<file path="src/rtl/mb_buffer_scheduler.sv">
// ---------------------------------------------------------------------------
// mb_buffer_scheduler
//
// Central sequencer for the multibuffered BRAM-to-AXIS output adapter.
// Buffers move through three phases: started (accelerator writing), filled
// (written, waiting for the streamer) and drained (free again). Three ring
// pointers pick the buffer for each phase. Two occupancy counters replace
// pointer comparisons, so simultaneous events and depth-1 operation behave
// the same way as every other case.
//
// Parameters:
//   C_MB_DEPTH  number of buffers, 1..8
//   C_SEL_BITS  width of the select outputs, 2**C_SEL_BITS >= C_MB_DEPTH
//
// Ports:
//   ACC_CLK         in   clock, all logic on the rising edge
//   ARESET          in   synchronous active-high reset
//   CTRL_ACC_START  in   pulse: accelerator begins a buffer
//   CTRL_ACC_DONE   in   pulse: accelerator finished the current buffer
//   OUT_FINISHED    in   pulse: streamer finished the current buffer
//   CTRL_CANSTART   out  a free buffer exists, so a start is accepted
//   CTRL_READY      out  accelerator may write the buffer at ACC_SEL
//   OUT_ALLOW       out  at least one filled buffer awaits streaming
//   START_SEL       out  index the next start will claim
//   ACC_SEL         out  buffer the accelerator is writing
//   OUT_SEL         out  buffer the streamer is reading
//   OCCUPANCY       out  buffers started or filled but not yet drained
//   ERR_FLAGS       out  sticky errors: [0] start while full,
//                        [1] done with nothing in flight,
//                        [2] finish with nothing filled
//
// Event handshake: each input pulse is one request, counted once per high
// cycle. It is accepted only when the registered state at the start of that
// cycle permits it. There is no back-pressure; a rejected pulse is dropped
// and changes no state.
//
// Build option: define MB_SCHED_ERR_EN to compile the sticky error flags.
// Without it ERR_FLAGS is tied to 0. Rejection behaviour is the same
// either way.
// ---------------------------------------------------------------------------
module mb_buffer_scheduler #(
    parameter int C_MB_DEPTH = 2,
    parameter int C_SEL_BITS = 3
) (
    input  logic                  ACC_CLK,
    input  logic                  ARESET,
    input  logic                  CTRL_ACC_START,
    input  logic                  CTRL_ACC_DONE,
    input  logic                  OUT_FINISHED,
    output logic                  CTRL_CANSTART,
    output logic                  CTRL_READY,
    output logic                  OUT_ALLOW,
    output logic [C_SEL_BITS-1:0] START_SEL,
    output logic [C_SEL_BITS-1:0] ACC_SEL,
    output logic [C_SEL_BITS-1:0] OUT_SEL,
    output logic [3:0]            OCCUPANCY,
    output logic [2:0]            ERR_FLAGS
);

    localparam logic [3:0]            DEPTH_C    = 4'(C_MB_DEPTH);
    localparam logic [C_SEL_BITS-1:0] LAST_PTR_C = C_SEL_BITS'(C_MB_DEPTH - 1);

    // Ring advance. With depth 1 the last index is 0, so pointers stay 0.
    function automatic logic [C_SEL_BITS-1:0] next_ptr(input logic [C_SEL_BITS-1:0] p);
        if (p == LAST_PTR_C) begin
            return '0;
        end
        return p + 1'b1;
    endfunction

    // State registers
    logic [C_SEL_BITS-1:0] start_ptr_q, start_ptr_d;
    logic [C_SEL_BITS-1:0] acc_ptr_q,   acc_ptr_d;
    logic [C_SEL_BITS-1:0] out_ptr_q,   out_ptr_d;
    logic [3:0]            inflight_q,  inflight_d;
    logic [3:0]            filled_q,    filled_d;

    // Registered outputs
    logic                  canstart_q,  canstart_d;
    logic                  ready_q,     ready_d;
    logic                  allow_q,     allow_d;
    logic [3:0]            occ_q,       occ_d;

    // Acceptance uses the registered state only. In particular, a FINISH in
    // the same cycle does not rescue a START that arrives while full.
    logic start_acc, done_acc, fin_acc;

    always_comb begin
        start_acc = CTRL_ACC_START && canstart_q;
        done_acc  = CTRL_ACC_DONE  && (inflight_q != 4'd0);
        fin_acc   = OUT_FINISHED   && (filled_q   != 4'd0);
    end

    // Next-state: all accepted events apply together as a net sum.
    always_comb begin
        start_ptr_d = start_acc ? next_ptr(start_ptr_q) : start_ptr_q;
        acc_ptr_d   = done_acc  ? next_ptr(acc_ptr_q)   : acc_ptr_q;
        out_ptr_d   = fin_acc   ? next_ptr(out_ptr_q)   : out_ptr_q;

        inflight_d  = inflight_q + {3'd0, start_acc} - {3'd0, done_acc};
        filled_d    = filled_q   + {3'd0, done_acc}  - {3'd0, fin_acc};

        occ_d       = inflight_d + filled_d;
        canstart_d  = (occ_d < DEPTH_C);
        ready_d     = (filled_d < DEPTH_C);
        allow_d     = (filled_d != 4'd0);
    end

    always_ff @(posedge ACC_CLK) begin
        if (ARESET) begin
            start_ptr_q <= '0;
            acc_ptr_q   <= '0;
            out_ptr_q   <= '0;
            inflight_q  <= '0;
            filled_q    <= '0;
            occ_q       <= '0;
            canstart_q  <= 1'b1;
            ready_q     <= 1'b1;
            allow_q     <= 1'b0;
        end else begin
            start_ptr_q <= start_ptr_d;
            acc_ptr_q   <= acc_ptr_d;
            out_ptr_q   <= out_ptr_d;
            inflight_q  <= inflight_d;
            filled_q    <= filled_d;
            occ_q       <= occ_d;
            canstart_q  <= canstart_d;
            ready_q     <= ready_d;
            allow_q     <= allow_d;
        end
    end

`ifdef MB_SCHED_ERR_EN
    // Sticky protocol-error flags, cleared only by reset.
    logic [2:0] err_q, err_d;

    always_comb begin
        err_d = err_q | {OUT_FINISHED   && !fin_acc,
                         CTRL_ACC_DONE  && !done_acc,
                         CTRL_ACC_START && !start_acc};
    end

    always_ff @(posedge ACC_CLK) begin
        if (ARESET) begin
            err_q <= '0;
        end else begin
            err_q <= err_d;
        end
    end

    assign ERR_FLAGS = err_q;
`else
    assign ERR_FLAGS = 3'b000;
`endif

    assign CTRL_CANSTART = canstart_q;
    assign CTRL_READY    = ready_q;
    assign OUT_ALLOW     = allow_q;
    assign START_SEL     = start_ptr_q;
    assign ACC_SEL       = acc_ptr_q;
    assign OUT_SEL       = out_ptr_q;
    assign OCCUPANCY     = occ_q;

endmodule
</file>
<file path="config.mk">
export PLATFORM = ihp-sg13g2
export DESIGN_NAME = mb_buffer_scheduler
export DESIGN_NICKNAME = d
export VERILOG_FILES = /design/src/rtl/mb_buffer_scheduler.sv
export SDC_FILE = /design/constraint.sdc
export NUM_CORES = 1
export LEC_CHECK = 0
export ABC_CLOCK_PERIOD_IN_PS = 1600
export BUFFER_PORTS_ARGS = -buffer_cell sg13g2_buf_2
export CAP_MARGIN = 25
export CORE_ASPECT_RATIO = 1.25
export CORE_MARGIN = 22
export CORE_UTILIZATION = 25
export CTS_CLUSTER_DIAMETER = 150
export DETAILED_ROUTE_END_ITERATION = 10
export SLEW_MARGIN = 0
export SYNTH_ARGS = -nofsm -noshare
export SYNTH_HDL_FRONTEND = slang
export SYNTH_SLANG_ARGS = --single-unit
export TNS_END_PERCENT = 1
</file>
<file path="constraint.sdc">
create_clock -name ACC_CLK -period 1.6 [get_ports ACC_CLK]
set_input_delay 0.32 -clock ACC_CLK [delete_from_list [all_inputs] [get_ports ACC_CLK]]
set_output_delay 0.32 -clock ACC_CLK [all_outputs]
set_load 0.05 [all_outputs]
</file>
==> results of run 1 <==
## state kept, by name, indices dropped and copies added, names as in the netlist
signal / cells
START_SEL: 3
CTRL_READY: 1
ACC_SEL: 3
CTRL_CANSTART: 1
OUT_SEL: 3
OCCUPANCY: 4
inflight_q: 4
filled_q: 4
OUT_ALLOW: 1
## timing repair
action                     4_1_cts  5_1_grt
setup endpoints to repair        0        3
resized for setup                0        3
setup buffers                    0        5
hold buffers                     0        0
hold endpoints to repair         0        0
## metal layers
metal / up-vias / track usage [%] / share of wire, %
Metal5: - / 0 / 0
Metal4: 0 / 0.1822 / 4.0
Metal3: 22 / 4.619 / 40
Metal2: 484 / 7.950 / 56
Metal1: 629 / - / -
## through the flow
| step | power, mW | std cells | setup slack, ns | hold slack, ns | utilization, % |
|---|---|---|---|---|---|
| 6_report | 1.645 | 214 | 0.07043 | 0.2851 | 31.18 |
| 5_1_grt | 1.722 | 214 | -0.01339 | 0.2829 | 31.18 |
| 4_1_cts | 1.654 | 209 | 0.06191 | 0.2789 | 30.55 |
| 3_5_place_dp | 1.405 | 204 | -0.02362 | 0.3223 | 29.80 |
| 3_3_place_gp | 1.402 | 204 | 0.03485 | 0.3133 | 29.80 |
| 2_1_floorplan | 1.281 | 175 | 0.08200 | 0.3851 | - |
## logic make-up after synthesis
kind of cell	after synthesis	synth area share, %
and+or+nand+nor	60	23.66
AOI/OAI and AO/OA	25	10.77
DFF	24	47.47
buffers and inverters	18	4.542
xor gates and xnor gates	17	9.964
muxes	4	3.004
other	2	0.5861
## cells in the mapped netlist
master    instances  area, sq um
a21o_1            4        50.80
a21oi_1          10        90.72
a21oi_2           3        43.55
a221oi_1          1        14.52
a22oi_1           2        21.70
and2_1            4        36.29
and3_1            1        12.70
and4_1            1        14.52
buf_1             4        29.03
buf_2             2        18.14
dfrbpq_1         24         1176
inv_1            12        65.32
mux2_1            3        54.43
mux2_2            1        19.96
nand2_1           6        43.55
nand2b_1          3        27.22
nand3_1           5        45.36
nand3b_1          1        12.70
nand4_1           4        43.55
nor2_1           18        130.6
nor2_2            1        10.89
nor2b_1           4        36.29
nor3_1            1        9.072
nor4_1            4        43.55
nor4_2            3        65.32
o21ai_1           5        45.36
or3_1             2        25.40
or3_2             1        14.52
or4_1             1        14.52
tiehi             1        7.258
tielo             1        7.258
xnor2_1          13        188.7
xor2_1            4        58.06
## power groups by stage
stage / logic, mW / registers [mW] / clock network, mW
final: 0.446 / 0.956 / 0.244
after detailed placement: 0.438 / 0.968 / 0
after floorplan: 0.241 / 1.04 / 0
after CTS: 0.441 / 0.956 / 0.257
after global routing: 0.487 / 0.961 / 0.275
after global placement: 0.436 / 0.966 / 0
## worst paths after layout
path              slack [ns]           from             to  cells after the start
setup / recovery        0.07  inflight_q[0]  CTRL_CANSTART                     10
hold reg to reg         0.33     OUT_SEL[2]     OUT_SEL[1]                      2
setup reg to reg        0.07  inflight_q[0]  CTRL_CANSTART                     10
hold / removal          0.29         ARESET     OUT_SEL[1]                      2
## worst max-delay path: cells and delay by family, from the launching register on
kind | cells | cell delay [ns]
xor gates and xnor gates | 1 | 0.16
muxes | 1 | 0.21
AOI/OAI and AO/OA | 2 | 0.12
DFF | 1 | 0.24
and+or+nand+nor | 4 | 0.48
buffers and inverters | 2 | 0.20
## area by class of cell
cell class	instances	area share (%)
inverters	12	2.152
flip-flops and latches	24	38.79
repair buffers	40	10.82
clock buffers	5	2.391
multi-input cells	106	39.39
tie cells	27	6.455
==> impl_metrics.yaml, run 1 <==
finish:
  final_cell_mix: "tiehi, dfrbpq_1, buf_2, buf_1, nor2_1"
  drive_above_1_share_pct: 17.76
  final_common_cell: "tiehi"
  fillers: 674
  final-seq-area_sq_um: 1178
  multiInputGateArea_sq_um: 1196
  design_area_sq_um: 3035
  diodes: 0
  nNetsFinal: 221
  area_growth_pct: 22.56
logic_synthesis:
  yosysUniqueCellTypes: 33
  yosysSeqAreaShare_pct: 47.47
  syn_area_per_cell_sq_um: 16.51
  ys_seq_elements: 24
  syn_area_sq_um: 2477
  ys_warn_count: 1
  synth_cells: 150
global_routing:
  grt_pass1_vias: 1190
  grt_pass1_wl_microns: 6940
  antenna_found_initial: 0
  grt_overflow_total: 0
  globalRouteTotalUtil_pct: 3.076
  grt_max_degree: 9
sta:
  tightest_slew_ns: 0.2164
  fmax_mhz: 653.8
  slew_viol_final: 0
  relSlewSlack_pct: 91.37
  finalCriticalPeriod_ns: 1.530
  finClkSkew_ns: 0.004804
  tns_ns: 0
  setup_violations: 0
  finalHoldViolations: 0
  fin_crit_sh_pct: 95.60
  drv_fanout: 0
drt:
  drt-pass1-iter-count: 4
  dr.first_iter.drc_count: 52
  wirelength_metal2_microns: 2488
  avgViaCountPerCell: 5.304
  wl_metal3_microns: 1774
  dr_total_vias: 1135
  routed_wl_microns: 4440
  antenna_left: 0
  wl_per_cell_microns: 20.75
  post-route-drc-count: 0
  wl_metal4_microns: 176
power:
  pwr-share-seq_pct: 58.1
  p_leak_nw: 424.9
  switching_share_pct: 26.98
  p_clk_share_pct: 14.8
  p_int_mw: 1.201
  switching_power_mw: 0.4439
  power_density_nw_per_um2: 542.1
  pwr-share-comb_pct: 27.1
  ir_worst_vdd_mv: 3.424
place:
  dpl_cell_area_sq_um: 2901
  place.gp.congestion: 0.4908
  io_buffers: 20
  hpwl_microns: 3592
worst_setup_path:
  cp_data_required_time_ns: 1.68
  crit_path_start_kind: "register"
  cp_common_cell: "nor4_2"
  path_max_fanout: 4
  max_stage_delay_ns: 0.24
  crit_chain: "nor4_2 > buf_1 > nor4_2 > mux2_1 > o21ai_1 > buf_2 > xnor2_1 > nor4_2 > nor4_2 > a21oi_2"
  cp_slowest_cell: "dfrbpq_1"
  crit_type: "register to register"
  worstSetupEndpointType: "register"
  arrival_ns: 1.61
run:
  max-cap-violations: 0
clock_network:
  cts_tree: "built"
  clk_pin_slew_ns: 0.05
  cts.path.max_buffers: 2
  clockRootBuffer: "buf_4"
  clock_sinks: 24
  clock_latency_ns: 0.19
  htree_levels: 2
  cts_buffers: 5
floorplanning:
  core_area_sq_um: 9734
  die_area_sq_um: 20660
  ios: 24
  std_cell_rows: 29
  die_w_microns: 133.0
  tap_cells: 0
  fp.dieH_microns: 155.3
  start_util_pct: 25.44
run_status:
  status: "complete, no violations"
hold_path:
  hp-class: "input port to register"
Note: power is estimated with default switching activity, not from simulation.
==> run 2: changes to the inputs <==
- ABC_CLOCK_PERIOD_IN_PS: 1600 -> 1920
- CTS_CLUSTER_SIZE: unset -> 6
- clock period: 1.6 -> 1.92 ns (I/O delays scaled with it)
==> run 2 against run 1 <==
  * Sequential power fell by 17%
  * Via count is 7.1% lower
  * Count of clock-buffer cells in the layout is the same
  * Register-to-register slack improved by 0.28 ns
  * Non-clock buffer count decreased by 18
  * Worst hold slack better by 0.043 ns
  * Clock power decreased by 18%
  * Design area decreased by 5.1%
  * Largest power group unchanged
  * Setup slack improved by 0.28 ns
  * Highest routed layer unchanged
  * Die area unchanged
==> impl_metrics.yaml, run 2 (same netlist as run 1, synthesis figures left out) <==
drt:
  dr.first_iter.drc_count: 46
  antenna_left: 0
  wl_metal3_microns: 1719
  post-route-drc-count: 0
  wl_per_cell_microns: 21.07
  routed_wl_microns: 4130
  avgViaCountPerCell: 5.378
  wl_metal4_microns: 52
  drt-pass1-iter-count: 4
  wirelength_metal2_microns: 2358
  dr_total_vias: 1054
clock_network:
  cts.path.max_buffers: 2
  cts_resized: 0
  clock_latency_ns: 0.19
  post-cts-setup-buffers: 0
  htree_levels: 2
  clk_pin_slew_ns: 0.05
  cts_buffers: 5
  clockRootBuffer: "buf_4"
  cts_tree: "built"
  cts-hold-fix-buffers: 0
  clock_sinks: 24
power:
  power_density_nw_per_um2: 463.4
  ir_worst_vdd_mv: 2.021
  p_clk_share_pct: 15.0
  pwr-share-comb_pct: 25.2
  pwr-share-seq_pct: 59.8
  switching_power_mw: 0.3533
  p_int_mw: 0.9807
  p_leak_nw: 433.2
  switching_share_pct: 26.48
worst_setup_path:
  r2r_slack_ns: 0.35
  crit_path_start_kind: "register"
  cp-endpoint: "CTRL_CANSTART"
  worstSetupEndpointType: "register"
  crit_type: "register to register"
  r2r_cells: 8
  crit_start: "inflight_q[2]"
  cp_data_required_time_ns: 1.99
  rr_startpoint: "inflight_q[2]"
  r2r_end: "CTRL_CANSTART"
  path_max_fanout: 5
  arrival_ns: 1.64
sta:
  finalHoldViolations: 0
  slew_viol_final: 0
  tightest_slew_ns: 0.2445
  setup_violations: 0
  rsz0062_at_grt: "false"
  finalCriticalPeriod_ns: 1.568
  fmax_mhz: 637.6
  tns_ns: 0
  drv_fanout: 0
  finClkSkew_ns: 0.003833
  relSlewSlack_pct: 90.25
  fin_crit_sh_pct: 81.68
finish:
  drive_above_1_share_pct: 17.35
  diodes: 0
  area_growth_pct: 16.26
  nNetsFinal: 203
  utilization_pct: 29.58
  final_cell_mix: "dfrbpq_1, tiehi, buf_2, nor2_1, xnor2_1"
run_status:
  status: "complete, no violations"
floorplanning:
  fp.dieH_microns: 155.3
  die_w_microns: 133.0
  start_util_pct: 25.44
  core_area_sq_um: 9734
  die_area_sq_um: 20660
  tap_cells: 0
  ios: 24
  std_cell_rows: 29
global_routing:
  grt_use_metal2_pct: 7.745
  antenna_found_initial: 0
  use_metal4_pct: 0
  top_usage_layer: "Metal2"
  grt_use_metal3_pct: 4.464
  grt_overflow_total: 0
  grt_max_degree: 9
  grt_pass1_vias: 1101
  globalRouteTotalUtil_pct: 2.948
  grt_pass1_wl_microns: 6717
hold_path:
  hp-start: "OUT_SEL[2]"
  holdPathStages: 2
  hp-class: "register to register"
place:
  place.gp.congestion: 0.4954
  hpwl_microns: 3381
  io_buffers: 20
run:
  max-cap-violations: 0
[run 2: stage by stage]
stage / cells / hold slack [ns] / setup slack [ns] / cell area, sq um / power [mW]
finish: 196 / 0.3285 / 0.3517 / 2879 / 1.334
global route: 196 / 0.3596 / 0.1774 / 2879 / 1.401
CTS: 196 / 0.3358 / 0.3418 / 2879 / 1.349
detailed placement: 191 / 0.3230 / 0.1664 / 2807 / 1.148
global placement: 191 / 0.3130 / 0.1741 / 2807 / 1.146
floorplan: 175 / 0.4151 / 0.3962 / 2658 / 1.068
[run 2: how the worst min path moves through the flow]
stage | to | slack, ns
6_report | OUT_SEL[1] | 0.33
5_1_grt | OUT_SEL[1] | 0.36
4_1_cts | OUT_SEL[1] | 0.34
3_5_place_dp | OUT_SEL[1] | 0.32
3_3_place_gp | OUT_SEL[1] | 0.31
2_1_floorplan | inflight_q[3] | 0.42
[run 2: critical path, stage by stage, from the launching register on]
cell and delay, ns:
dfrbpq_1 0.23, or4_1 0.26, a21oi_2 0.11, a21oi_1 0.08, o21ai_1 0.23, xor2_1 0.21
and4_1 0.20, nor4_2 0.05, a21oi_2 0.08
[run 2: final cells by class]
type / count / area (sq um)
Sequential cell: 24 / 1176
Fill cell: 683 / 6855
Tie cell: 27 / 196.0
Multi-Input combinational cell: 106 / 1174
Clock buffer: 5 / 72.58
Timing Repair Buffer: 22 / 196.0
Inverter: 12 / 65.32
[run 2: per-layer routing]
layer   share of wire, %  vias to the layer above
Metal1                 -                      597
Metal2                57                      441
Metal3                42                       16
Metal4               1.3                        0
Metal5                 0                        -
[run 2: power by group through the flow]
stage	combinational, mW	sequential (mW)	clock (mW)
2_1_floorplan	0.201	0.867	0
3_3_place_gp	0.339	0.807	0
3_5_place_dp	0.341	0.807	0
4_1_cts	0.342	0.798	0.209
5_1_grt	0.368	0.804	0.228
6_report	0.337	0.798	0.200
==> run 3: changes to the inputs <==
- ABC_CLOCK_PERIOD_IN_PS: 1920 -> 1500
- clock period: 1.92 -> 1.5 ns (I/O delays scaled with it)
==> run 3 against run 2 <==
  * Sequential share of layout area is 3.3 points lower
  * Critical path depth is 1 higher
  * Via count is 13% higher
  * Routed wire length is 13% higher
  * Register-to-register slack worse by 0.35 ns
  * Sequential power is 28% higher
  * Global-route usage is 0.28 points higher
  * Cell count is 16% higher
  * Setup slack worse by 0.35 ns
  * Utilization is 2.8 points higher
  * Non-clock buffer count is 29 higher
  * Largest power group unchanged
  * Largest cell class is now multi-input gates
==> impl_metrics.yaml, run 3 (same netlist as run 1, synthesis figures left out) <==
power:
  ir_worst_vdd_mv: 4.626
  power_density_nw_per_um2: 574.7
  p_int_mw: 1.318
  pwr-share-comb_pct: 27.2
  p_total_mw: 1.811
  switching_power_mw: 0.4931
  p_clk_share_pct: 16.2
  switching_share_pct: 27.22
  pwr-share-seq_pct: 56.6
  p_leak_nw: 420.4
sta:
  finClkSkew_ns: 0.003430
  finalHoldViolations: 0
  tightest_slew_ns: 0.1938
  relSlewSlack_pct: 92.27
  drv_fanout: 0
  fin_crit_sh_pct: 99.60
  tns_ns: 0
  slew_viol_final: 0
  rsz0062_at_grt: "true"
  timing.final.ws_setup_ns: 0.006028
  setup_violations: 0
  finalCriticalPeriod_ns: 1.494
  fmax_mhz: 669.4
clock_network:
  cts.path.max_buffers: 2
  clockRootBuffer: "buf_4"
  htree_levels: 2
  cts-hold-fix-buffers: 0
  cts_tree: "built"
  clock_sinks: 24
  cts_buffers: 5
  clk_pin_slew_ns: 0.05
  clock_latency_ns: 0.19
global_routing:
  grt_max_degree: 9
  grt_pass1_vias: 1200
  grt_overflow_total: 0
  globalRouteTotalUtil_pct: 3.233
  grt_pass1_wl_microns: 7308
  antenna_found_initial: 0
worst_setup_path:
  arrival_ns: 1.57
  crit_type: "register to register"
  crit_path_start_kind: "register"
  crit_cells: 9
  path_max_fanout: 6
  cp_data_required_time_ns: 1.58
  r2r_cells: 9
  critPathTopFamily: "compound AO/OA/AOI/OAI gates"
  cp_slowest_cell: "or4_1"
  worstSetupEndpointType: "register"
  crit_chain: "or4_1 > a221oi_1 > o21ai_1 > a22oi_1 > a21oi_2 > buf_1 > nor4_2 > nor4_2 > a21oi_2"
  cp.buffers_inverters: 1
  max_stage_delay_ns: 0.25
floorplanning:
  fp.dieH_microns: 155.3
  start_util_pct: 25.44
  ios: 24
  tap_cells: 0
  std_cell_rows: 29
  die_area_sq_um: 20660
  die_w_microns: 133.0
  core_area_sq_um: 9734
drt:
  routed_wl_microns: 4656
  avgViaCountPerCell: 5.224
  wl_per_cell_microns: 20.42
  antenna_left: 0
  wl_metal4_microns: 67
  highest_layer: "Metal4"
  post-route-drc-count: 0
  dr_total_vias: 1191
  wirelength_metal2_microns: 2791
  drt-pass1-iter-count: 4
  wl_metal3_microns: 1797
  dr.first_iter.drc_count: 68
finish:
  final-seq-area_sq_um: 1183
  final_cell_mix: "buf_1, tiehi, buf_2, dfrbpq_1, nor2_1"
  area_growth_pct: 27.25
  drive_above_1_share_pct: 19.30
  nNetsFinal: 232
  final_cells: 228
  final_common_cell: "buf_1"
  multiInputGateArea_sq_um: 1203
  fillers: 659
  design_area_sq_um: 3152
  diodes: 0
run:
  max-cap-violations: 0
hold_path:
  hp-class: "input port to register"
  holdPathStages: 2
run_status:
  status: "complete, no violations"
place:
  io_buffers: 20
  place_ws_ns: -0.05890
  dpl_cell_area_sq_um: 2977
  dp_cells: 214
  hpwl_microns: 3675
  place.gp.congestion: 0.4875
[run 3: cell count changes in the layout (fill, tap and decap cells not counted), moves of 2 or more]
cell | previous run | this run
dfrbpq_1 | 24 | 20
buf_2 | 20 | 22
nor4_1 | 4 | 2
buf_1 | 2 | 32
nor4_2 | 3 | 5
dfrbpq_2 | 0 | 4
[run 3: path summary, 6_finish.rpt]
path | slack, ns | startpoint | to
min | 0.28 | ARESET | OUT_SEL[1]
max | 0.006 | inflight_q[0] | CTRL_CANSTART
min reg2reg | 0.33 | OUT_SEL[2] | OUT_SEL[1]
max reg2reg | 0.006 | inflight_q[0] | CTRL_CANSTART
[run 3: layout make-up]
cell class | instances | area share (%)
multi-input cells | 106 | 38.17
flip-flops and latches | 24 | 37.54
repair buffers | 51 | 13.01
tie cells | 27 | 6.218
clock buffers | 8 | 2.994
inverters | 12 | 2.073
[run 3: repair_timing]
action	4_1_cts	5_1_grt
resized for setup	0	7
endpoints found under the setup margin	1	5
pin swaps	1	11
setup buffers	1	5
[run 3: power groups by stage]
stage | registers, mW | clock network (mW) | logic (mW)
6_report | 1.02 | 0.294 | 0.493
5_1_grt | 1.03 | 0.329 | 0.533
4_1_cts | 1.02 | 0.309 | 0.485
3_5_place_dp | 1.03 | 0 | 0.483
3_3_place_gp | 1.03 | 0 | 0.480
2_1_floorplan | 1.11 | 0 | 0.257
[run 3: per-stage QoR]
| stage | hold WS, ns | utilization, % |
|---|---|---|
| 2_1_floorplan | 0.3651 | - |
| 3_3_place_gp | 0.3118 | 30.59 |
| 3_5_place_dp | 0.3232 | 30.59 |
| 4_1_cts | 0.2847 | 31.65 |
| 5_1_grt | 0.2865 | 32.38 |
| 6_report | 0.2847 | 32.38 |
[run 3: metal layers]
metal   up-vias  track usage, %
Metal1      662               -
Metal2      513           9.180
Metal3       16           4.378
Metal4        0               0
Metal5        -               0
